The PDK used here is ASAP7 with modified .lib files: the timing, capacitance and power values were changed, while the .lef, .gds and wire RC files are unchanged. All results below are for the modified .lib, and differ from what the original PDK gives.

## config.mk

```make
export PLATFORM = asap7
export DESIGN_NAME = uart_msg_sequencer
export DESIGN_NICKNAME = d
export VERILOG_FILES = /design/src/rtl/uart_msg_pkg.sv /design/src/rtl/uart_msg_rom.sv /design/src/rtl/uart_msg_sequencer.sv
export SDC_FILE = /design/constraint.sdc
export NUM_CORES = 1
export LEC_CHECK = 0
export BUFFER_PORTS_ARGS = -buffer_cell BUFx2_ASAP7_75t_R
export CAP_MARGIN = 20
export CORE_ASPECT_RATIO = 0.7
export CORE_MARGIN = 3
export CORE_UTILIZATION = 42
export CORNER = WC
export DETAILED_ROUTE_END_ITERATION = 16
export PLACE_DENSITY_LB_ADDON = 0.3
export SLEW_MARGIN = 20
export SYNTH_ARGS = -nofsm -noshare
export SYNTH_HDL_FRONTEND = slang
export SYNTH_SLANG_ARGS = --single-unit
export WC_NLDM_LIB_FILES = /design/modified/asap7sc7p5t_AO_RVT_SS_nldm_211120.lib /design/modified/asap7sc7p5t_INVBUF_RVT_SS_nldm_220122.lib /design/modified/asap7sc7p5t_OA_RVT_SS_nldm_211120.lib /design/modified/asap7sc7p5t_SIMPLE_RVT_SS_nldm_211120.lib /design/modified/asap7sc7p5t_SEQ_RVT_SS_nldm_220123.lib
```

## constraint.sdc

```tcl
# times in ps, capacitances in fF
create_clock -name clk -period 610 [get_ports clk]
set_clock_uncertainty 15 [all_clocks]
set_input_delay 122 -clock clk [delete_from_list [all_inputs] [get_ports clk]]
set_output_delay 122 -clock clk [all_outputs]
set_load 5 [all_outputs]
```

## src/rtl/uart_msg_pkg.sv

```systemverilog
// Shared types and constants for the "Hello World\r\n" UART message sequencer.
// Define UART_SEQ_NUM_EN to insert a two-digit hex message counter before CR/LF.
package uart_msg_pkg;

    typedef enum logic [1:0] {
        ST_IDLE,
        ST_SEND,
        ST_GAP,
        ST_DONE
    } state_e;

    localparam int unsigned MSG_BASE_LEN = 13;
    localparam int unsigned MSG_TEXT_LEN = 11;

`ifdef UART_SEQ_NUM_EN
    localparam int unsigned MSG_LEN = MSG_BASE_LEN + 2;
`else
    localparam int unsigned MSG_LEN = MSG_BASE_LEN;
`endif

    localparam logic [7:0] CHAR_CR = 8'h0D;
    localparam logic [7:0] CHAR_LF = 8'h0A;

    // "Hello World"; the CR/LF terminator is appended by the ROM.
    localparam logic [7:0] MSG_TEXT [MSG_TEXT_LEN] = '{
        8'h48, 8'h65, 8'h6C, 8'h6C, 8'h6F, 8'h20,
        8'h57, 8'h6F, 8'h72, 8'h6C, 8'h64
    };

    function automatic logic [7:0] hex_ascii(input logic [3:0] nib);
        if (nib < 4'd10) begin
            return 8'h30 + {4'h0, nib};
        end
        return 8'h37 + {4'h0, nib};
    endfunction

endpackage

```

## src/rtl/uart_msg_rom.sv

```systemverilog
// Combinational message ROM: byte index -> ASCII byte.
// With UART_SEQ_NUM_EN the sequence digits sit at indices 11/12, before CR/LF.
module uart_msg_rom
    import uart_msg_pkg::*;
(
    input  logic [3:0] idx_i,
`ifdef UART_SEQ_NUM_EN
    input  logic [7:0] seq_i,
`endif
    output logic [7:0] byte_o
);

    always_comb begin
        byte_o = '0;
        if (idx_i < 4'(MSG_TEXT_LEN)) begin
            byte_o = MSG_TEXT[idx_i];
        end else begin
`ifdef UART_SEQ_NUM_EN
            case (idx_i)
                4'd11:   byte_o = hex_ascii(seq_i[7:4]);
                4'd12:   byte_o = hex_ascii(seq_i[3:0]);
                4'd13:   byte_o = CHAR_CR;
                4'd14:   byte_o = CHAR_LF;
                default: byte_o = '0;
            endcase
`else
            case (idx_i)
                4'd11:   byte_o = CHAR_CR;
                4'd12:   byte_o = CHAR_LF;
                default: byte_o = '0;
            endcase
`endif
        end
    end

endmodule

```

## src/rtl/uart_msg_sequencer.sv

```systemverilog
// Feeds the fixed message into a UART TX byte port over valid/ready, one message per trigger.
// Optional UART_SEQ_NUM_EN appends a per-message hex sequence number.
module uart_msg_sequencer
    import uart_msg_pkg::*;
#(
    parameter int unsigned GAP_CYCLES = 0,
    parameter int unsigned GAP_WIDTH  = 8
) (
    input  logic       clk,
    input  logic       rst_n,
    input  logic       trigger,
    input  logic       tx_ready,
    output logic       tx_valid,
    output logic [7:0] tx_data,
    output logic       busy,
    output logic       done
);

    state_e                 state_q, state_d;
    logic [3:0]             idx_q, idx_d;
    logic [GAP_WIDTH-1:0]   gap_q, gap_d;
    logic                   pending_q, pending_d;
    logic                   tx_valid_q, tx_valid_d;
    logic [7:0]             tx_data_q;
    logic                   done_q, done_d;
    logic                   load;
    logic                   accept;
    logic [7:0]             rom_byte;

    assign accept = tx_valid_q & tx_ready;

`ifdef UART_SEQ_NUM_EN
    logic [7:0] msg_cnt_q;
    logic [7:0] seq_q;

    // Digits are frozen at byte 0 so a mid-message counter change cannot tear them.
    always_ff @(posedge clk or negedge rst_n) begin
        if (!rst_n) begin
            msg_cnt_q <= '0;
            seq_q     <= '0;
        end else begin
            if (done_q) begin
                msg_cnt_q <= msg_cnt_q + 8'd1;
            end
            if (accept && idx_q == 4'd0) begin
                seq_q <= msg_cnt_q;
            end
        end
    end
`endif

    // ROM is addressed by the next index so tx_data can be registered with tx_valid.
    uart_msg_rom u_rom (
        .idx_i  (idx_d),
`ifdef UART_SEQ_NUM_EN
        .seq_i  (seq_q),
`endif
        .byte_o (rom_byte)
    );

    always_ff @(posedge clk or negedge rst_n) begin
        if (!rst_n) begin
            state_q    <= ST_IDLE;
            idx_q      <= '0;
            gap_q      <= '0;
            pending_q  <= 1'b0;
            tx_valid_q <= 1'b0;
            tx_data_q  <= '0;
            done_q     <= 1'b0;
        end else begin
            state_q    <= state_d;
            idx_q      <= idx_d;
            gap_q      <= gap_d;
            pending_q  <= pending_d;
            tx_valid_q <= tx_valid_d;
            done_q     <= done_d;
            if (load) begin
                tx_data_q <= rom_byte;
            end
        end
    end

    always_comb begin
        state_d    = state_q;
        idx_d      = idx_q;
        gap_d      = gap_q;
        pending_d  = pending_q;
        tx_valid_d = tx_valid_q;
        done_d     = 1'b0;
        load       = 1'b0;

        if (trigger && state_q != ST_IDLE) begin
            pending_d = 1'b1;
        end

        case (state_q)
            ST_IDLE: begin
                if (trigger || pending_q) begin
                    state_d    = ST_SEND;
                    idx_d      = '0;
                    pending_d  = 1'b0;
                    tx_valid_d = 1'b1;
                    load       = 1'b1;
                end
            end
            ST_SEND: begin
                if (accept) begin
                    if (idx_q == 4'(MSG_LEN - 1)) begin
                        state_d    = ST_DONE;
                        tx_valid_d = 1'b0;
                        done_d     = 1'b1;
                    end else begin
                        idx_d = idx_q + 4'd1;
                        if (GAP_CYCLES == 0) begin
                            tx_valid_d = 1'b1;
                            load       = 1'b1;
                        end else begin
                            state_d    = ST_GAP;
                            gap_d      = GAP_WIDTH'(GAP_CYCLES);
                            tx_valid_d = 1'b0;
                        end
                    end
                end
            end
            ST_GAP: begin
                gap_d = gap_q - GAP_WIDTH'(1);
                if (gap_q == GAP_WIDTH'(1)) begin
                    state_d    = ST_SEND;
                    tx_valid_d = 1'b1;
                    load       = 1'b1;
                end
            end
            ST_DONE: begin
                // A trigger arriving here is already latched into pending_d above.
                if (pending_q) begin
                    state_d    = ST_SEND;
                    idx_d      = '0;
                    pending_d  = 1'b0;
                    tx_valid_d = 1'b1;
                    load       = 1'b1;
                end else begin
                    state_d = ST_IDLE;
                end
            end
            default: state_d = ST_IDLE;
        endcase
    end

    assign tx_valid = tx_valid_q;
    assign tx_data  = tx_data_q;
    assign done     = done_q;
    assign busy     = (state_q != ST_IDLE);

endmodule
```

## asap7_excerpts/config.mk

```make
# Excerpt of asap7/config.mk
# The design's config.mk overrides what is set with ?=.
export DONT_USE_CELLS          = *x1p*_ASAP7* *xp*_ASAP7*
export DONT_USE_CELLS          += SDF* ICG*
export IO_PLACER_H             ?= M4
export IO_PLACER_V             ?= M5
export MIN_ROUTING_LAYER       ?= M2
export MIN_CLK_ROUTING_LAYER   ?= M4
export MAX_ROUTING_LAYER       ?= M7
```

## asap7_excerpts/tech.lef

```lef
# Excerpt of asap7/lef/asap7_tech_1x_201209.lef
LAYER M2
  TYPE ROUTING ;
  DIRECTION HORIZONTAL ;
  WIDTH 0.018 ;
  PITCH 0.045 0.036 ;
END M2
LAYER M3
  TYPE ROUTING ;
  DIRECTION VERTICAL ;
  PITCH 0.036 ;
  WIDTH 0.018 ;
END M3
LAYER M4
  TYPE ROUTING ;
  DIRECTION HORIZONTAL ;
  PITCH 0.048 ;
  WIDTH 0.024 ;
END M4
LAYER M5
  TYPE ROUTING ;
  DIRECTION VERTICAL ;
  PITCH 0.048 ;
  WIDTH 0.024 ;
END M5
LAYER M6
  TYPE ROUTING ;
  DIRECTION HORIZONTAL ;
  PITCH 0.064 ;
  WIDTH 0.032 ;
END M6
LAYER M7
  TYPE ROUTING ;
  DIRECTION VERTICAL ;
  PITCH 0.064 ;
  WIDTH 0.032 ;
  TYPE ROUTING ;
  DIRECTION VERTICAL ;
END M7
# Excerpt of asap7/lef/asap7sc7p5t_28_R_1x_220121a.lef
SITE asap7sc7p5t
  CLASS CORE ;
  SIZE 0.054 BY 0.270 ;
END asap7sc7p5t
```

## asap7_excerpts/setRC.tcl

```tcl
# Excerpt of asap7/setRC.tcl
# kohm/um and fF/um, for estimates until the routed wires are extracted.
set_layer_rc -layer M2 -resistance 4.62311E-02 -capacitance 1.84542E-01
set_layer_rc -layer M3 -resistance 3.63251E-02 -capacitance 1.53955E-01
set_layer_rc -layer M4 -resistance 2.03083E-02 -capacitance 1.89434E-01
set_layer_rc -layer M5 -resistance 1.93005E-02 -capacitance 1.71593E-01
set_layer_rc -layer M6 -resistance 1.18619E-02 -capacitance 1.76146E-01
set_layer_rc -layer M7 -resistance 1.25311E-02 -capacitance 1.47030E-01
set_wire_rc -signal -resistance 3.23151E-02 -capacitance 1.73323E-01
set_wire_rc -clock -resistance 5.13971E-02 -capacitance 1.44549E-01
```

## asap7_excerpts/modified/cells.lib

```liberty
/* Modified .lib (not the original ASAP7 values) */
/* An excerpt, not the whole library; the values are the modified ones that the flow read. Cells:
   for some kinds of gate, the type with the most instances after synthesis of run 1. It also covers
   part of the worst setup path after synthesis of run 1. Some of that path's arcs have their delay
   table, with only the index points near the path's slews and loads. Of an arc's conditions, only
   those that set its delay on the path are kept. The other tables are samples, cut to their first
   index points. All files have the units and conditions of the first. Other cells, attributes and
   tables are omitted. */
/* /design/modified/asap7sc7p5t_AO_RVT_SS_nldm_211120.lib (modified) */
library (asap7sc7p5t_AO_RVT_SS_nldm_211120) {
  delay_model : table_lookup;
  capacitive_load_unit (1,ff);
  leakage_power_unit : "1pW";
  time_unit : "1ps";
  voltage_unit : "1V";
  nom_voltage : 0.63;
  lu_table_template (delay_template_7x7_x1) {
    variable_1 : input_net_transition;
    variable_2 : total_output_net_capacitance;
  }
  cell (AO21x1_ASAP7_75t_R) {
    area : 0.08748;
    leakage_power () {
      value : 686.095;
    }
    pin (Y) {
      direction : output;
      function : "(A1 * A2) + (B)";
    }
    pin (A1) {
      direction : input;
      capacitance : 0.483636;
    }
    pin (A2) {
      direction : input;
      capacitance : 0.496557;
    }
    pin (B) {
      direction : input;
      capacitance : 0.497393;
    }
  }
  cell (AO22x1_ASAP7_75t_R) {
    area : 0.13122;
    pin (Y) {
      direction : output;
      function : "(A1 * A2) + (B1 * B2)";
      timing () {
        related_pin : "A2";
        timing_sense : positive_unate;
        timing_type : combinational;
        when : "(A1 * !B1 * B2)";
        cell_fall (delay_template_7x7_x1) {
          index_1 ("5, 10, 20, 40");
          index_2 ("0.72, 1.44, 2.88");
          values ( \
            "40.5539, 46.0367, 55.1886", \
            "41.9956, 47.4896, 56.6613", \
            "44.6184, 50.1233, 59.2973", \
            "49.8414, 55.3103, 64.4927" \
          );
        }
      }
    }
    pin (A1) {
      direction : input;
      capacitance : 0.32657;
    }
    pin (A2) {
      direction : input;
      capacitance : 0.357838;
    }
    pin (B1) {
      direction : input;
      capacitance : 0.347621;
    }
    pin (B2) {
      direction : input;
      capacitance : 0.371658;
    }
  }
  cell (AOI21x1_ASAP7_75t_R) {
    area : 0.11664;
    pin (Y) {
      direction : output;
      function : "(!A1 * !B) + (!A2 * !B)";
      timing () {
        related_pin : "B";
        timing_sense : negative_unate;
        timing_type : combinational;
        when : "(A1 * !A2)";
        cell_rise (delay_template_7x7_x1) {
          index_1 ("20, 40");
          index_2 ("0.36, 0.72");
          values ( \
            "18.6024, 21.2323", \
            "23.3373, 26.8084" \
          );
        }
      }
    }
    pin (A1) {
      direction : input;
      capacitance : 0.967683;
    }
    pin (A2) {
      direction : input;
      capacitance : 0.832231;
    }
    pin (B) {
      direction : input;
      capacitance : 1.00237;
    }
  }
}
/* /design/modified/asap7sc7p5t_INVBUF_RVT_SS_nldm_220122.lib (modified) */
library (asap7sc7p5t_INVBUF_RVT_SS_nldm_211120) {
  lu_table_template (delay_template_7x7_x1) {
    variable_1 : input_net_transition;
    variable_2 : total_output_net_capacitance;
  }
  cell (BUFx3_ASAP7_75t_R) {
    area : 0.08748;
    pin (Y) {
      direction : output;
      function : "A";
      timing () {
        related_pin : "A";
        timing_sense : positive_unate;
        timing_type : combinational;
        cell_fall (delay_template_7x7_x1) {
          index_1 ("10, 20");
          index_2 ("2.88, 5.76, 11.52, 23.04");
          values ( \
            "37.2731, 44.3235, 56.814, 80.489", \
            "41.8454, 48.913, 61.4139, 85.1074" \
          );
        }
      }
    }
    pin (A) {
      direction : input;
      capacitance : 0.564199;
    }
  }
  cell (BUFx6f_ASAP7_75t_R) {
    area : 0.1458;
    leakage_power () {
      value : 2602.55;
    }
    pin (Y) {
      direction : output;
      function : "A";
      timing () {
        related_pin : "A";
        timing_sense : positive_unate;
        timing_type : combinational;
        cell_rise (delay_template_7x7_x1) {
          index_1 ("20, 40, 80");
          index_2 ("2.88, 5.76");
          values ( \
            "32.6129, 37.3081", \
            "40.8491, 45.5145", \
            "52.454, 57.3625" \
          );
        }
      }
    }
    pin (A) {
      direction : input;
      capacitance : 1.07447;
    }
  }
  cell (INVx1_ASAP7_75t_R) {
    area : 0.04374;
    leakage_power () {
      value : 586.941;
    }
    pin (Y) {
      direction : output;
      function : "!A";
      timing () {
        related_pin : "A";
        timing_sense : negative_unate;
        timing_type : combinational;
        cell_fall (delay_template_7x7_x1) {
          index_1 ("5, 10, 20");
          index_2 ("0.72, 1.44, 2.88");
          values ( \
            "10.612, 15.248, 24.3791", \
            "13.1504, 17.6522, 26.8699", \
            "17.4509, 22.6148, 31.7789" \
          );
        }
      }
    }
    pin (A) {
      direction : input;
      capacitance : 0.61928;
    }
  }
}
/* /design/modified/asap7sc7p5t_OA_RVT_SS_nldm_211120.lib (modified) */
library (asap7sc7p5t_OA_RVT_SS_nldm_211120) {
  lu_table_template (delay_template_7x7_x1) {
    variable_1 : input_net_transition;
    variable_2 : total_output_net_capacitance;
  }
  cell (OA21x2_ASAP7_75t_R) {
    area : 0.10206;
    leakage_power () {
      value : 1572.28;
    }
    pin (Y) {
      direction : output;
      function : "(A1 * B) + (A2 * B)";
      timing () {
        related_pin : "A1";
        timing_sense : positive_unate;
        timing_type : combinational;
        cell_rise (delay_template_7x7_x1) {
          index_1 ("5, 10, 20");
          index_2 ("1.44, 2.88");
          values ( \
            "25.6677, 30.5996", \
            "26.9691, 31.9078", \
            "29.9036, 34.8187" \
          );
        }
      }
    }
    pin (A1) {
      direction : input;
      capacitance : 0.600216;
    }
    pin (A2) {
      direction : input;
      capacitance : 0.635221;
    }
    pin (B) {
      direction : input;
      capacitance : 0.621981;
    }
  }
}
/* /design/modified/asap7sc7p5t_SIMPLE_RVT_SS_nldm_211120.lib (modified) */
library (asap7sc7p5t_SIMPLE_RVT_SS_nldm_211120) {
  lu_table_template (delay_template_7x7_x1) {
    variable_1 : input_net_transition;
    variable_2 : total_output_net_capacitance;
  }
  power_lut_template (power_template_7x7_x1) {
    variable_1 : input_transition_time;
    variable_2 : total_output_net_capacitance;
  }
  cell (AND2x2_ASAP7_75t_R) {
    area : 0.08748;
    leakage_power () {
      value : 1603.51;
    }
    pin (Y) {
      direction : output;
      function : "(A * B)";
      timing () {
        related_pin : "A";
        timing_sense : positive_unate;
        timing_type : combinational;
        cell_rise (delay_template_7x7_x1) {
          index_1 ("5, 10");
          index_2 ("1.44, 2.88, 5.76");
          values ( \
            "32.0147, 38.434, 49.7403", \
            "33.628, 40.0441, 51.3584" \
          );
        }
      }
      internal_power () {
        related_pin : "B";
        rise_power (power_template_7x7_x1) {
          index_1 ("5, 10, 20");
          index_2 ("1.44, 2.88");
          values ( \
            "0.19161, 0.199959", \
            "0.189267, 0.197063", \
            "0.184367, 0.191587" \
          );
        }
      }
    }
    pin (A) {
      direction : input;
      capacitance : 0.451971;
    }
    pin (B) {
      direction : input;
      capacitance : 0.495292;
    }
  }
  cell (NAND2x1_ASAP7_75t_R) {
    area : 0.08748;
    leakage_power () {
      value : 489.552;
    }
    pin (Y) {
      direction : output;
      function : "(!A) + (!B)";
      timing () {
        related_pin : "A";
        timing_sense : negative_unate;
        timing_type : combinational;
        cell_rise (delay_template_7x7_x1) {
          index_1 ("5, 10, 20");
          index_2 ("0.72, 1.44, 2.88");
          values ( \
            "20.8328, 27.4385, 40.3718", \
            "23.1211, 29.7836, 42.7705", \
            "28.0446, 34.6667, 47.654" \
          );
        }
      }
    }
    pin (A) {
      direction : input;
      capacitance : 0.878654;
    }
    pin (B) {
      direction : input;
      capacitance : 0.878222;
    }
  }
  cell (NOR2x1_ASAP7_75t_R) {
    area : 0.08748;
    leakage_power () {
      value : 527.487;
    }
    pin (Y) {
      direction : output;
      function : "(!A * !B)";
      timing () {
        related_pin : "A";
        timing_sense : negative_unate;
        timing_type : combinational;
        cell_rise (delay_template_7x7_x1) {
          index_1 ("5, 10");
          index_2 ("0.72, 1.44");
          values ( \
            "14.5025, 19.3386", \
            "16.1999, 21.0719" \
          );
        }
      }
    }
    pin (A) {
      direction : input;
      capacitance : 0.789772;
    }
    pin (B) {
      direction : input;
      capacitance : 0.802749;
    }
  }
  cell (OR2x2_ASAP7_75t_R) {
    area : 0.08748;
    pin (Y) {
      direction : output;
      function : "(A) + (B)";
      timing () {
        related_pin : "A";
        timing_sense : positive_unate;
        timing_type : combinational;
        cell_fall (delay_template_7x7_x1) {
          index_1 ("20, 40");
          index_2 ("1.44, 2.88");
          values ( \
            "28.7706, 32.5939", \
            "32.3269, 36.1259" \
          );
        }
      }
    }
    pin (A) {
      direction : input;
      capacitance : 0.525068;
    }
    pin (B) {
      direction : input;
      capacitance : 0.540371;
    }
  }
  cell (OR3x1_ASAP7_75t_R) {
    area : 0.08748;
    leakage_power () {
      value : 721.044;
    }
    pin (Y) {
      direction : output;
      function : "(A) + (B) + (C)";
    }
    pin (A) {
      direction : input;
      capacitance : 0.609589;
    }
    pin (B) {
      direction : input;
      capacitance : 0.567102;
    }
    pin (C) {
      direction : input;
      capacitance : 0.567681;
    }
  }
  cell (OR4x1_ASAP7_75t_R) {
    area : 0.10206;
    pin (Y) {
      direction : output;
      function : "(A) + (B) + (C) + (D)";
      timing () {
        related_pin : "D";
        timing_sense : positive_unate;
        timing_type : combinational;
        cell_fall (delay_template_7x7_x1) {
          index_1 ("20, 40, 80");
          index_2 ("2.88, 5.76");
          values ( \
            "55.5661, 67.7718", \
            "57.8921, 70.0974", \
            "61.9798, 74.2556" \
          );
        }
      }
    }
    pin (A) {
      direction : input;
      capacitance : 0.614927;
    }
    pin (B) {
      direction : input;
      capacitance : 0.565967;
    }
    pin (C) {
      direction : input;
      capacitance : 0.561497;
    }
    pin (D) {
      direction : input;
      capacitance : 0.58269;
    }
  }
  cell (TIEHIx1_ASAP7_75t_R) {
    area : 0.04374;
    leakage_power () {
      value : 0.835105;
    }
    pin (H) {
      direction : output;
      function : "1";
    }
  }
  cell (XNOR2x2_ASAP7_75t_R) {
    area : 0.16038;
    leakage_power () {
      value : 2689.57;
    }
    pin (Y) {
      direction : output;
      function : "(A * B) + (!A * !B)";
      timing () {
        related_pin : "A";
        timing_sense : positive_unate;
        timing_type : combinational;
        when : "B";
        cell_rise (delay_template_7x7_x1) {
          index_1 ("5, 10");
          index_2 ("1.44, 2.88");
          values ( \
            "35.4485, 41.9905", \
            "36.9196, 43.464" \
          );
        }
      }
      internal_power () {
        related_pin : "B";
        when : "!A";
        rise_power (power_template_7x7_x1) {
          index_1 ("5, 10, 20");
          index_2 ("1.44, 2.88, 5.76");
          values ( \
            "0.352974, 0.35801, 0.362885", \
            "0.349744, 0.354674, 0.359568", \
            "0.346558, 0.351517, 0.356435" \
          );
        }
      }
    }
    pin (A) {
      direction : input;
      capacitance : 0.965344;
    }
    pin (B) {
      direction : input;
      capacitance : 0.918906;
    }
  }
}
/* /design/modified/asap7sc7p5t_SEQ_RVT_SS_nldm_220123.lib (modified) */
library (asap7sc7p5t_SEQ_RVT_SS_nldm_220123) {
  lu_table_template (delay_template_7x7) {
    variable_1 : input_net_transition;
    variable_2 : total_output_net_capacitance;
  }
  power_lut_template (passive_power_template_7x1) {
    variable_1 : input_transition_time;
  }
  cell (DFFASRHQNx1_ASAP7_75t_R) {
    area : 0.37908;
    leakage_power () {
      value : 1922.11;
    }
    pin (QN) {
      direction : output;
      function : "IQN";
      timing () {
        related_pin : "CLK";
        timing_sense : non_unate;
        timing_type : rising_edge;
        cell_rise (delay_template_7x7) {
          index_1 ("5, 10");
          index_2 ("0.72, 1.44");
          values ( \
            "61.8371, 68.5044", \
            "63.3475, 70.0269" \
          );
        }
      }
    }
    pin (CLK) {
      direction : input;
      capacitance : 0.438322;
      internal_power () {
        when : "(!D * !RESETN * !SETN * !QN)";
        rise_power (passive_power_template_7x1) {
          index_1 ("5, 10");
          values ( \
            "0.297175, 0.294974" \
          );
        }
      }
    }
    pin (D) {
      direction : input;
      capacitance : 0.533089;
    }
    pin (RESETN) {
      direction : input;
      capacitance : 0.711065;
    }
    pin (SETN) {
      direction : input;
      capacitance : 1.03667;
    }
    ff (IQN,IQNN) {
      clear : "!SETN";
      clocked_on : "CLK";
      next_state : "!D";
      preset : "!RESETN";
    }
  }
}
```

# results with the modified .lib
## Word level (Yosys, flattened, before mapping)

Memory sizes are Yosys's and may differ from the RTL's.
Index checks and enable logic that the tools add are counted.

| storage, ports and cells | value |
|---|---|
| bits in registers | 25 |
| ROM bits | 128 |
| output and inout port bits | 11 |
| memories | 1 |

| cells by class | value |
|---|---|
| add/sub/neg operators | 2 |
| order comparisons | 2 |
| equality and inequality tests | 12 |
| multiplexer cells | 33 |
| bitwise logic cells | 2 |
| reductions and logical operators | 6 |

Memory list:

| name | depth | width | read ports | clocked after memory_dff | write ports | RTL line | text |
|---|---|---|---|---|---|---|---|
| (name not given) | 16 | 8 | 1 | 0 | 0 | uart_msg_rom.sv:16 | `byte_o = MSG_TEXT[idx_i];` |

Operators with widths:

| operator | count |
|---|---|
| $mux W8 | 3 |
| $mux W1 | 16 |
| $mux W4 | 4 |
| $eq A4 B4 Y1 const B | 3 |
| $pmux W4 S3 | 1 |
| $ne A2 B2 Y1 const B | 5 |
| $eq A8 B1 Y1 const B | 1 |
| $mux W2 | 4 |
| $pmux W1 S4 | 2 |
| $pmux W2 S4 | 1 |
| $pmux W4 S2 | 1 |
| $reduce_and A4 Y1 | 2 |
| $sub A8 B1 Y8 const B | 1 |
| $ge A5 B5 Y1 const B | 1 |
| $not A4 Y5 | 1 |
| $add A4 B1 Y4 const B | 1 |
| $eq A2 B2 Y1 const B | 2 |
| $lt A4 B4 Y1 const B | 1 |
| $eq A2 B1 Y1 const B | 1 |
| $logic_not A2 Y1 | 1 |
| $pmux W1 S2 | 1 |
| $reduce_bool A2 Y1 | 1 |
| $and A1 B1 Y1 | 1 |
| $logic_and A1 B1 Y1 | 1 |
| $logic_or A1 B1 Y1 | 1 |

## Depth between registers and ports, before layout

Gate-level depths: netlist of run 1.

| depth | value |
|---|---|
| depth after elaboration | 9 |
| depth in mapped cells | 10 |
| depth with buffers taken out | 8 |

## Cells and area by module

A second synthesis of run 1 with hierarchy kept.

| second synthesis, totals | value |
|---|---|
| cell total of the unflattened synthesis | 150 |
| area total of the unflattened synthesis | 21.826 um^2 |

Modules (own cells, without submodules):

| module | instances | cells an instance | area an instance (um^2) |
|---|---|---|---|
| uart_msg_sequencer | 1 | 118 | 18.604 |
| uart_msg_rom | 1 | 32 | 3.222 |

## Worst setup path after synthesis of run 1

OpenSTA, ideal clock, no wires.

| path | value |
|---|---|
| path type | in2reg |
| start | in tx_ready |
| end | reg tx_data_q[3] (netlist: tx_data[3]) |
| library setup time | 27.3 ps |
| arrival | 451.3 ps |
| setup slack | 116.4 ps |
| cell stages on the path | 9 |
| path buffers | 2 |
| cell sequence | INVx1 -> OR4x1 -> OR2x2 -> AO21x1 -> AO22x1 -> BUFx3 -> AOI21x1 -> AO32x1 -> BUFx6f |

| on the way | value |
|---|---|
| cells in the longest elaborated chain, start to end | 8 |
| elaborated cells between the ends (all ways) | 14 |

Ends and longest elaborated chain:

| item | RTL line | text |
|---|---|---|
| start, declared | uart_msg_sequencer.sv:12 | `input logic tx_ready,` |
| $and A1 B1 Y1 * | uart_msg_sequencer.sv:30 | `assign accept = tx_valid_q & tx_ready;` |
| $mux W4 | uart_msg_sequencer.sv:107 | `if (accept) begin` |
| $pmux W4 S3 | uart_msg_sequencer.sv:96 | `case (state_q)` |
| $not A4 Y5 (implied by the code) | uart_msg_rom.sv:16 |  |
| $mem_v2 Z16 W8 | -- |  |
| $mux W8 (implied by the code) (2 in series) | uart_msg_rom.sv:16 |  |
| $mux W8 | uart_msg_rom.sv:15 | `if (idx_i < 4'(MSG_TEXT_LEN)) begin` |
| end signal, assigned | uart_msg_sequencer.sv:78 | `tx_data_q <= rom_byte;` |
| end, declared | uart_msg_sequencer.sv:24 | `logic [7:0] tx_data_q;` |

Every way passes the cells marked *; elsewhere a longest branch is shown, timed or not. The select of a mux whose other input is x is not followed.
A chain may end at the register's enable or synchronous reset.

## Worst setup path after layout of run 1

| path | value |
|---|---|
| start | reg state_q[0] |
| end | reg tx_data_q[0] (netlist: tx_data[0]) |

| on the way | value |
|---|---|
| cells in the longest elaborated chain, start to end | 7 |
| elaborated cells between the ends (all ways) | 15 |

Ends and longest elaborated chain:

| item | RTL line | text |
|---|---|---|
| start, declared | uart_msg_sequencer.sv:19 | `state_e state_q, state_d;` |
| start signal, assigned | uart_msg_sequencer.sv:71 | `state_q <= state_d;` |
| $eq A2 B2 Y1 (tied with other cells) | uart_msg_sequencer.sv:96 |  |
| $pmux W4 S3 * | uart_msg_sequencer.sv:96 |  |
| via idx_d[0] | uart_msg_sequencer.sv:20 | `logic [3:0] idx_q, idx_d;` |
| $not A4 Y5 (implied by the code) | uart_msg_rom.sv:16 |  |
| $mem_v2 Z16 W8 | -- |  |
| $mux W8 (implied by the code) (2 in series) | uart_msg_rom.sv:16 |  |
| $mux W8 * | uart_msg_rom.sv:15 |  |

Mark *: on every way through the listed nets, which the timed path passes. The rest lies on a longest branch. The select of a mux whose other input is x is not followed.

## Use of the excerpt's cells after synthesis of run 1

Cells by type:

| library cell | count | area (um^2) |
|---|---|---|
| DFFASRHQNx1 | 24 | 9.098 |
| INVx1 | 17 | 0.744 |
| AND2x2 | 13 | 1.137 |
| OR3x1 | 10 | 0.875 |
| XNOR2x2 | 9 | 1.443 |
| OA21x2 | 8 | 0.816 |
| AO21x1 | 7 | 0.612 |
| OR4x1 | 5 | 0.510 |
| NAND2x1 | 5 | 0.437 |
| NOR2x1 | 4 | 0.350 |
| BUFx6f | 3 | 0.437 |
| AOI21x1 | 2 | 0.233 |
| AO22x1 | 1 | 0.131 |
| BUFx3 | 1 | 0.087 |
| OR2x2 | 1 | 0.087 |
| TIEHIx1 | 1 | 0.044 |
| types not in the excerpt (20) | 35 | 3.835 |
| total | 146 | 20.879 |

## Worst setup path after synthesis of run 1, arc by arc

OpenSTA, ideal clock, no wires.

| start of the path | value |
|---|---|
| path type | in2reg |
| arrival at the input port | 122.0 ps |

Arcs:

| library cell | timing arc | edge in and out | slew at the input (ps) | load (fF) | arc delay (ps) |
|---|---|---|---|---|---|
| INVx1 | A to Y | rise to fall | 0.0 | 2.26 | 18.0 |
| OR4x1 | D to Y | fall to fall | 32.3 | 3.07 | 57.8 |
| OR2x2 | A to Y | fall to fall | 34.0 | 1.35 | 31.0 |
| AO21x1 | A2 to Y | fall to fall | 12.7 | 0.36 | 30.8 |
| AO22x1 | A2 to Y | fall to fall | 13.2 | 0.56 | 41.6 |
| BUFx3 | A to Y | fall to fall | 17.7 | 6.44 | 49.3 |
| AOI21x1 | B to Y | fall to rise | 35.7 | 0.41 | 22.7 |
| AO32x1 | A3 to Y | rise to rise | 26.4 | 1.07 | 44.5 |
| BUFx6f | A to Y | rise to rise | 31.2 | 0.53 | 33.4 |

| at the end point | value |
|---|---|
| arrival | 451.3 ps |
| required time | 567.7 ps |
| setup slack | 116.4 ps |

# results with the modified .lib
==> results of run 1 <==
## routing by layer
metal | vias up | share of wire | track usage
M1 | 531 | - | -
M2 | 769 | 0.42 | 0.0647
M3 | 66 | 0.45 | 0.0453
M4 | 8 | 0.11 | 0.0161
M5 | 0 | 0.019 | 0.00478
M6 | 0 | 0 | 0
M7 | - | 0 | 0
## sequential cells by signal (all words and copies together) (netlist names)
register / cells
done: 1
gap_q: 8
idx_q: 4
pending_q: 1
state_q: 2
tx_data: 7
tx_valid: 1
## report_power, final
group	total (mW)	leakage [nW]	internal (mW)	switching, mW
clock	0.0175	2.18	0.00579	0.0117
sequential	0.0837	25.6	0.0708	0.0129
combinational	0.126	115	0.0596	0.0658
total	0.227	143	0.136	0.0905
## cell usage in the layout, fill, tap and decap left out, drive strengths merged
cell type  synthesis  routed
OAI22              1       1
DFFASRHQN         24      24
AND2              13      13
AOI211             3       3
OAI21              4       4
OA21               8       8
OR5                1       1
BUF                5      16
OR3               10      10
AND3               5       5
AND5               1       1
AO221              1       1
AOI21              2       2
AO21               7       7
OR4                5       5
XNOR2             10      10
NAND2              5       5
AO32               1       1
NOR2               4       4
OA211              4       4
INV               25      26
AO22               2       2
AND4               2       2
TIELO              1       1
OR2                1       1
TIEHI              1      24
## worst paths after layout
kind	startpoint	end	slack [ps]
max in group asynchronous	rst_n	tx_data[1]$_DFFE_PN0P_	483
setup / recovery	state_q[0]$_DFFE_PN0P_	tx_data[0]$_DFFE_PN0P_	103
hold / removal	trigger	pending_q$_DFF_PN0_	50
setup reg to reg	state_q[0]$_DFFE_PN0P_	tx_data[0]$_DFFE_PN0P_	103
hold reg to reg	tx_data[6]$_DFFE_PN0P_	tx_data[6]$_DFFE_PN0P_	52
min in group asynchronous	rst_n	idx_q[2]$_DFF_PN0_	51
## through the flow
stage	utilization	power, mW	cells
6_report	0.524	0.227	221
4_1_cts	0.524	0.228	221
5_1_grt	0.524	0.236	221
2_1_floorplan	-	0.200	169
3_3_place_gp	0.518	0.209	217
3_5_place_dp	0.518	0.212	217
## critical path: stages (launching register included)
cell	delay (ps)
DFFASRHQNx1	132
INVx4	42
NAND2x1	52
OA21x2	44
AO22x2	60
INVx6	31
AND2x2	39
AO221x1	41
OA21x2	28
## layout make-up
class                      count  area (um^2)  area share
multi-input combinational     90         9.71       0.410
sequential                    24         9.10       0.384
inverter                      25         1.39      0.0585
tap                           40         1.17      0.0492
tie                           25         1.09      0.0462
timing repair buffer          13        0.948      0.0400
clock buffer                   3        0.219     0.00923
clock inverter                 1       0.0729     0.00308
## cells by family after synthesis
family,after synthesis,share of synthesized area
xor gates and xnor gates,10,0.0775
buffers and inverters,30,0.0950
DFF,24,0.436
other,2,0.00419
and+or+nand+nor,47,0.205
AOI/OAI and AO/OA,33,0.182
==> summary.md, run 1 <==
| Metric | Value |
|---|---|
| Post-synth ARST share | `1.00` |
| Antenna Nets Post-Route | `0` |
| Critical Path Sink Type | `flip-flop` |
| Setup TNS | `0 ps` |
| Drc violations | `0` |
| Mean area per synthesized cell | `between 0.1 and 0.15 um^2` |
| Share of cells above drive strength 1 | `0.343` |
| Die Height | `between 10 and 15 um` |
| Vias in the first global route | `approximately 1,200` |
| Most common library cells after synthesis | `24 x DFFASRHQNx1, 17 x INVx1, 13 x AND2x2, 10 x OR3x1, 9 x XNOR2x2` |
| Final hold violation count | `0` |
| Seq cells post-synth | `24` |
| Maximum clock frequency | `1.97 GHz` |
| Cts repair resizes | `0` |
| Antenna fix cells | `0` |
| Top cells by area, synth | `DFFASRHQNx1 44%, XNOR2x2 6.9%, AND2x2 5.4%` |
| CP required | `approximately 670 ps` |
| Post-Route WL | `about 370 um` |
| Hold Buf Count CTS | `0` |
| Clock Latency Late Sink | `97 ps` |
| Status | `complete, no violations` |
| Min-delay worst type | `in2reg` |
| Wire length per cell | `roughly 1.7 um` |
| Routability cong. | `approximately 0.55` |
| PortBufs | `13` |
| Rel. slew slack | `0.362` |
| Synthesis-to-layout area growth | `13.5%` |
| Final min period | `between 500 and 600 ps` |
| Final setup margin | `between 100 and 150 ps` |
| P_leak | `around 140 nW` |
| Starting density of the core | `0.462` |
| Number of max-cap violations | `0` |
| Seq/Total Area, Yosys | `0.436` |
| Cell variety after synth | `36` |
| Final Cell Area | `about 24 um^2` |
| FILL cells | `about 240` |
| CTS tree | `done` |
| Most area-hungry cell type in the Yosys netlist | `DFFASRHQNx1` |
| Final period util | `0.831` |
| Vias/cell | `between 6 and 7` |
| Clk slew on worst S/H paths | `about 85 ps` |
| Synth top area share | `0.436` |
| Total grt overflow | `0` |
| M4 wire length | `roughly 40 um` |
| Largest net degree at the start of global routing | `25` |
| Main synth FF type | `DFFASRHQNx1` |
| GRT Total Usage | `0.0268` |
| Die ar. | `172 um^2` |
| Most common cell in the netlist | `DFFASRHQNx1` |
| Initial drt markers | `20` |
| Global-route wire length before repair | `about 600 um` |
| Hold WS | `approximately 50 ps` |
| CTS Root Cell | `BUFx2` |
| Core ar. | `approximately 45 um^2` |
| R2R depth | `8` |
| TritonCTS buffer count | `3` |
| Yosys warning count | `1` |
| RSZ-0062 raised after global routing | `false` |
| Htree depth | `1` |
| Power per cell area | `roughly 9600 nW/um^2` |
| Synth Cell Area | `about 21 um^2` |
| Startpoint class of the critical path | `flip-flop` |
| M3 routed wirelength | `roughly 170 um` |
| Nets | `between 150 and 200` |
| CTS max path bufs | `2` |
| Worst slew pin tran | `204 ps` |
| Num Clock Sinks | `24` |
| First-pass DRT Iterations | `3` |
| Final setup fails | `0` |
| Gate Count Post-Synth | `about 150` |
| Top-level I/O count | `15` |
| Post-Place Cell Area | `roughly 23 um^2` |
| Die width | `about 14 um` |
| Worst-path maximum fanout | `9` |
| FP Rows | `20` |
| Final slew viol count | `0` |
| Pre-CTS setup slack | `between 70 and 80 ps` |
| VDD IR max | `about 0.0032 V` |
| Dpl hpwl | `a little under 300 um` |
| Arr. time, crit path | `about 570 ps` |
| Post-CTS Setup Bufs | `0` |
| WL M2 | `about 160 um` |
| Critical path type | `reg2reg` |
| Hold Path Cell Cnt | `2` |
| Vias | `roughly 1,400` |
Power figures use the tool's default switching activity.
==> run 2: changes to the inputs <==
==> constraint.sdc (replaced) <==
# times in ps, capacitances in fF
create_clock -name clk -period 495 [get_ports clk]
set_clock_uncertainty 15 [all_clocks]
set_input_delay 99 -clock clk [delete_from_list [all_inputs] [get_ports clk]]
set_output_delay 99 -clock clk [all_outputs]
set_load 5 [all_outputs]
# results with the modified .lib
==> run 2 against run 1 <==
Compared with the run above: sequential power rose by 22%; core utilization increased by 2.3 points; global-route usage increased by 0.073 points; non-clock buffer count is 10 higher; via count increased by 4.5%; routed wire length grew 3.2%; critical path type is now reg2out; count of clock-buffer cells in the layout unchanged; first-iteration DRC count rose to 2.7 times the previous value.
==> summary.md, run 2 (same netlist as run 1, synthesis figures left out) <==
| Metric | Value |
|---|---|
| Critical path type | `reg2out` |
| Vias in the first global route | `around 1,200` |
| Final Core Density | `0.547` |
| Dpl hpwl | `304 um` |
| Final hold violation count | `0` |
| Post-Place Cell Area | `24.2 um^2` |
| RSZ-0062 raised after global routing | `true` |
| Status | `complete, no violations` |
| Num Clock Sinks | `24` |
| Vias/cell | `around 6.2` |
| Final min period | `between 400 and 500 ps` |
| Post-Route WL | `just under 400 um` |
| Worst-path maximum fanout | `6` |
| Share of cells above drive strength 1 | `0.398` |
| Antenna Nets Post-Route | `0` |
| FP Rows | `20` |
| CTS tree | `done` |
| Clk slew on worst S/H paths | `between 80 and 90 ps` |
| PortBufs | `13` |
| Min-delay worst type | `in2async` |
| Top-level I/O count | `15` |
| Final setup fails | `0` |
| Power per cell area | `approximately 12,000 nW/um^2` |
| Starting density of the core | `0.462` |
| Number of max-cap violations | `0` |
| VDD IR max | `about 0.0044 V` |
| Final Cell Area | `24.7 um^2` |
| Nets | `around 200` |
| Die Height | `between 10 and 15 um` |
| Maximum clock frequency | `slightly above 2 GHz` |
| Top reg by flops | `gap_q` |
| Worst slew pin tran | `around 200 ps` |
| Largest net degree at the start of global routing | `25` |
| Total grt overflow | `0` |
| Largest register FFs | `8` |
| Final period util | `0.979` |
| Initial drt markers | `54` |
| Hold Buf Count CTS | `0` |
| Drc violations | `0` |
| Vias | `between 1,000 and 1,500` |
| Core ar. | `approximately 45 um^2` |
| Critical Path Sink Type | `output port` |
| CTS Root Cell | `BUFx2` |
| GRT Total Usage | `0.0275` |
| TritonCTS buffer count | `3` |
| Startpoint class of the critical path | `flip-flop` |
| Total Power | `292 uW` |
| Rel. slew slack | `0.376` |
| Wire length per cell | `about 1.7 um` |
| Routability cong. | `around 0.55` |
| Clock Latency Late Sink | `around 96 ps` |
| Final slew viol count | `0` |
| Global-route wire length before repair | `just over 600 um` |
| Cell mode on critical path | `BUFx3` |
| Slowest-stage cell, CP | `DFFASRHQNx1` |
| Htree depth | `1` |
| P_leak | `around 160 nW` |
| CP max stage delay | `127 ps` |
| Die ar. | `around 170 um^2` |
| CP Cell Sequence | `BUFx3 > NAND2x2 > BUFx3` |
| Synthesis-to-layout area growth | `18.5%` |
| Arr. time, crit path | `approximately 370 ps` |
| Antenna fix cells | `0` |
| First-pass DRT Iterations | `2` |
| Most frequent cells in the layout | `24 x DFFASRHQNx1, 24 x TIEHIx1, 17 x INVx1` |
| CP required | `between 300 and 400 ps` |
| Hold WS | `about 26 ps` |
| CTS max path bufs | `2` |
| Die width | `between 10 and 15 um` |
==> run 2: cell count changes in the layout (fill, tap and decap cells not counted), sizes merged <==
cell	previous run	this run
BUF	16	26
==> run 2: critical path: cells and delay by family, from the launching register on <==
| kind | cells | cell delay, ps |
|---|---|---|
| buffers and inverters | 2 | 116 |
| AND/OR/NAND/NOR | 1 | 30 |
| flip-flops | 1 | 127 |
==> run 2: worst paths after layout <==
path                                           to  cells past startpoint              startpoint  slack [ps]
max                                          busy                      3  state_q[1]$_DFFE_PN0P_          10
min                           pending_q$_DFF_PN0_                      1                   rst_n          26
min reg2reg                tx_data[1]$_DFFE_PN0P_                      1  tx_data[1]$_DFFE_PN0P_          51
max in group asynchronous  state_q[1]$_DFFE_PN0P_                      1                   rst_n         392
max reg2reg                tx_data[0]$_DFFE_PN0P_                      8  state_q[0]$_DFFE_PN0P_          13
min in group clk              pending_q$_DFF_PN0_                      2                 trigger          26
==> run 2: final cells by class <==
cell class / instances / area [um^2]
inverter: 25 / 1.40
sequential: 24 / 9.10
clock buffer: 3 / 0.219
timing repair buffer: 23 / 1.84
fill: 248 / 20.5
tie: 25 / 1.09
tap: 40 / 1.17
clock inverter: 1 / 0.0729
multi-input combinational: 90 / 9.86
==> run 2: routing by layer <==
| metal | track usage | wire [um] | up-vias |
|---|---|---|---|
| M2 | 0.0656 | 168 | 807 |
| M7 | 0 | 0 | - |
| M3 | 0.0479 | 167 | 68 |
| M6 | 0 | 0 | 0 |
| M5 | 0.00478 | 6 | 0 |
| M4 | 0.0161 | 42 | 10 |
| M1 | - | - | 551 |
==> run 2: what timing repair did <==
action | CTS | global route
setup buffers | 0 | 1
endpoints found under the setup margin | 1 | 7
gates resized for setup | 0 | 6
==> run 2: through the flow <==
step	TNS (ps)	setup WS, ps	instances
5_1_grt	-0.999	-0.999	231
3_3_place_gp	0	1.37	226
4_1_cts	-0.855	-0.855	230
3_5_place_dp	-15.4	-6.62	226
6_report	0	10.3	231
2_1_floorplan	0	8.15	169
==> run 2: power breakdown <==
group | internal, mW | leakage, nW | switching (mW)
Clock | 0.00712 | 2.18 | 0.0143
Combinational | 0.0827 | 128 | 0.0852
Sequential | 0.0872 | 25.6 | 0.0150
Total | 0.177 | 156 | 0.115
==> run 3: changes to the inputs <==
--- a/config.mk
+++ b/config.mk
@@ -12,7 +12,7 @@
 export CORE_UTILIZATION = 42
 export CORNER = WC
 export DETAILED_ROUTE_END_ITERATION = 16
-export PLACE_DENSITY_LB_ADDON = 0.3
+export RECOVER_POWER = 100
 export SLEW_MARGIN = 20
 export SYNTH_ARGS = -nofsm -noshare
 export SYNTH_HDL_FRONTEND = slang
# results with the modified .lib
==> run 3 against run 2 <==
Compared with the run above: non-clock buffer count up 5; combinational power up 7%; critical path depth increased by 5; die area unchanged; final area rose by 1.5%; hold slack better by 2.1 ps; sequential power about the same; register-to-register slack worse by 2 ps; first-iteration DRC count shrank 76%; core utilization is 0.84 points higher; critical path type is now reg2reg; highest routed layer unchanged; critical endpoint is now tx_data[0]$_DFFE_PN0P_.
==> summary.md, run 3 (same netlist as run 1, synthesis figures left out) <==
| Metric | Value |
|---|---|
| CTS Root Cell | `BUFx2` |
| Final Cell Area | `between 20 and 30 um^2` |
| Min-delay worst type | `in2async` |
| Placed cells | `between 200 and 250` |
| Dpl hpwl | `305 um` |
| Arr. time, crit path | `about 550 ps` |
| Final setup margin | `10.3 ps` |
| WL M2 | `180 um` |
| Largest register FFs | `8` |
| Hold WS | `around 28 ps` |
| Worst slew pin tran | `about 200 ps` |
| R2R depth | `8` |
| Number of max-cap violations | `0` |
| Hold Buf Count CTS | `0` |
| Maximum clock frequency | `approximately 2.1 GHz` |
| Antenna fix cells | `0` |
| CTS tree | `done` |
| Final setup fails | `0` |
| Worst-path maximum fanout | `8` |
| Die Height | `roughly 12 um` |
| Share of cells above drive strength 1 | `0.393` |
| Vias/cell | `between 5 and 6` |
| Post-Route WL | `381 um` |
| Num Clock Sinks | `24` |
| Critical Path Sink Type | `flip-flop` |
| VDD IR max | `between 0.004 and 0.005 V` |
| Critical path type | `reg2reg` |
| R2r startpoint | `state_q[0]$_DFFE_PN0P_` |
| Most frequent cells in the layout | `24 x DFFASRHQNx1, 24 x TIEHIx1, 18 x INVx1` |
| Pre-CTS setup slack | `-0.681 ps` |
| Startpoint class of the critical path | `flip-flop` |
| Starting density of the core | `0.462` |
| Cell mode on critical path | `OA21x2` |
| Top-level I/O count | `15` |
| Core ar. | `between 40 and 50 um^2` |
| Routability cong. | `approximately 0.52` |
| Post-route insts no fill | `about 240` |
| Die ar. | `172 um^2` |
| FP Rows | `20` |
| Nets | `between 200 and 250` |
| M4 wire length | `approximately 26 um` |
| Die width | `between 10 and 15 um` |
| Status | `complete, no violations` |
| CP required | `about 560 ps` |
| Reg area | `9.10 um^2` |
| P_leak | `between 150 and 200 nW` |
| Antenna Nets Post-Route | `0` |
| Post-Place Cell Area | `approximately 25 um^2` |
| TritonCTS buffer count | `3` |
| Power per cell area | `around 12,000 nW/um^2` |
| M3 routed wirelength | `165 um` |
| Slowest-stage cell, CP | `DFFASRHQNx1` |
| Total grt overflow | `0` |
| RSZ-0062 raised after global routing | `true` |
| Wire length per cell | `roughly 1.6 um` |
| CP max stage delay | `about 120 ps` |
| Rel. slew slack | `0.363` |
| Reg2reg end | `tx_data[0]$_DFFE_PN0P_` |
| Synthesis-to-layout area growth | `20.3%` |
| Final period util | `0.979` |
| Vias | `between 1,000 and 1,500` |
| CP Cell Sequence | `INVx4 > NAND2x1 > OA21x2 > AO22x2 > INVx6 > AND2x2 > AO221x1 > OA21x2` |
| Final hold violation count | `0` |
| CTS max path bufs | `2` |
| Global-route wire length before repair | `~640 um` |
| PortBufs | `13` |
| Area of the multi-input gates | `just under 10 um^2` |
| Final slew viol count | `0` |
| First-pass DRT Iterations | `3` |
| Final min period | `between 400 and 500 ps` |
| Clk slew on worst S/H paths | `87 ps` |
| GRT Total Usage | `0.0278` |
| FILL cells | `252` |
| Flop2flop setup slack | `slightly above 10 ps` |
| Initial drt markers | `13` |
| Largest net degree at the start of global routing | `25` |
| Htree depth | `1` |
| Top reg by flops | `gap_q` |
| Drc violations | `0` |
| Vias in the first global route | `1,272` |
| Clock Latency Late Sink | `~96 ps` |
## run 3: what timing repair did
item                       CTS  global route
hold endpoints to repair     0             0
resized for setup            0             2
setup buffers                0             2
setup endpoints to repair    0             6
## run 3: metal layers
metal,share of wire,up-vias,global-route usage
M1,-,561,-
M2,0.47,773,0.0687
M3,0.43,50,0.0484
M4,0.068,8,0.0129
M5,0.021,0,0.00526
M6,0,0,0
M7,0,-,0
## run 3: cell type report
cell class / instances / share of cell area
clock buffer: 3 / 0.00871
clock inverter: 1 / 0.00290
inverter: 25 / 0.0546
multi-input combinational: 90 / 0.387
sequential: 24 / 0.362
tap: 40 / 0.0464
tie: 25 / 0.0435
timing repair buffer: 28 / 0.0946
## run 3: power breakdown
group	switching [mW]	total (mW)	leakage (nW)	internal, mW
sequential	0.0138	0.101	25.6	0.0873
combinational	0.0862	0.179	129	0.0925
clock	0.0147	0.0219	2.18	0.00715
## run 3: worst max-delay path by stage
| stage | from | end | slack (ps) | depth (start not counted) |
|---|---|---|---|---|
| floorplan | gap_q[3]$_DFFE_PN0P_ | tx_data[3]$_DFFE_PN0P_ | 8 | 9 |
| global placement | tx_ready | tx_data[0]$_DFFE_PN0P_ | 2 | 10 |
| detailed placement | tx_ready | tx_data[5]$_DFFE_PN0P_ | -0.7 | 8 |
| CTS | gap_q[6]$_DFFE_PN0P_ | tx_data[5]$_DFFE_PN0P_ | 4 | 7 |
| global route | state_q[1]$_DFFE_PN0P_ | tx_data[3]$_DFFE_PN0P_ | -5 | 8 |
| finish | state_q[0]$_DFFE_PN0P_ | tx_data[0]$_DFFE_PN0P_ | 10 | 8 |
## run 3: metrics by stage
step                      power (mW)  utilization  TNS [ps]
after floorplan                0.246            -         0
after global placement         0.279        0.545         0
after detailed placement       0.280        0.545    -0.681
after CTS                      0.301        0.552         0
after global routing           0.314        0.556     -8.89
final                          0.302        0.556         0
## run 3: critical path, delay by kind of cell (launching register included)
family	cells	cell delay [ps]
AOI/OAI and AO/OA	4	170
DFF	1	121
buffers and inverters	2	69
and+or+nand+nor	2	88
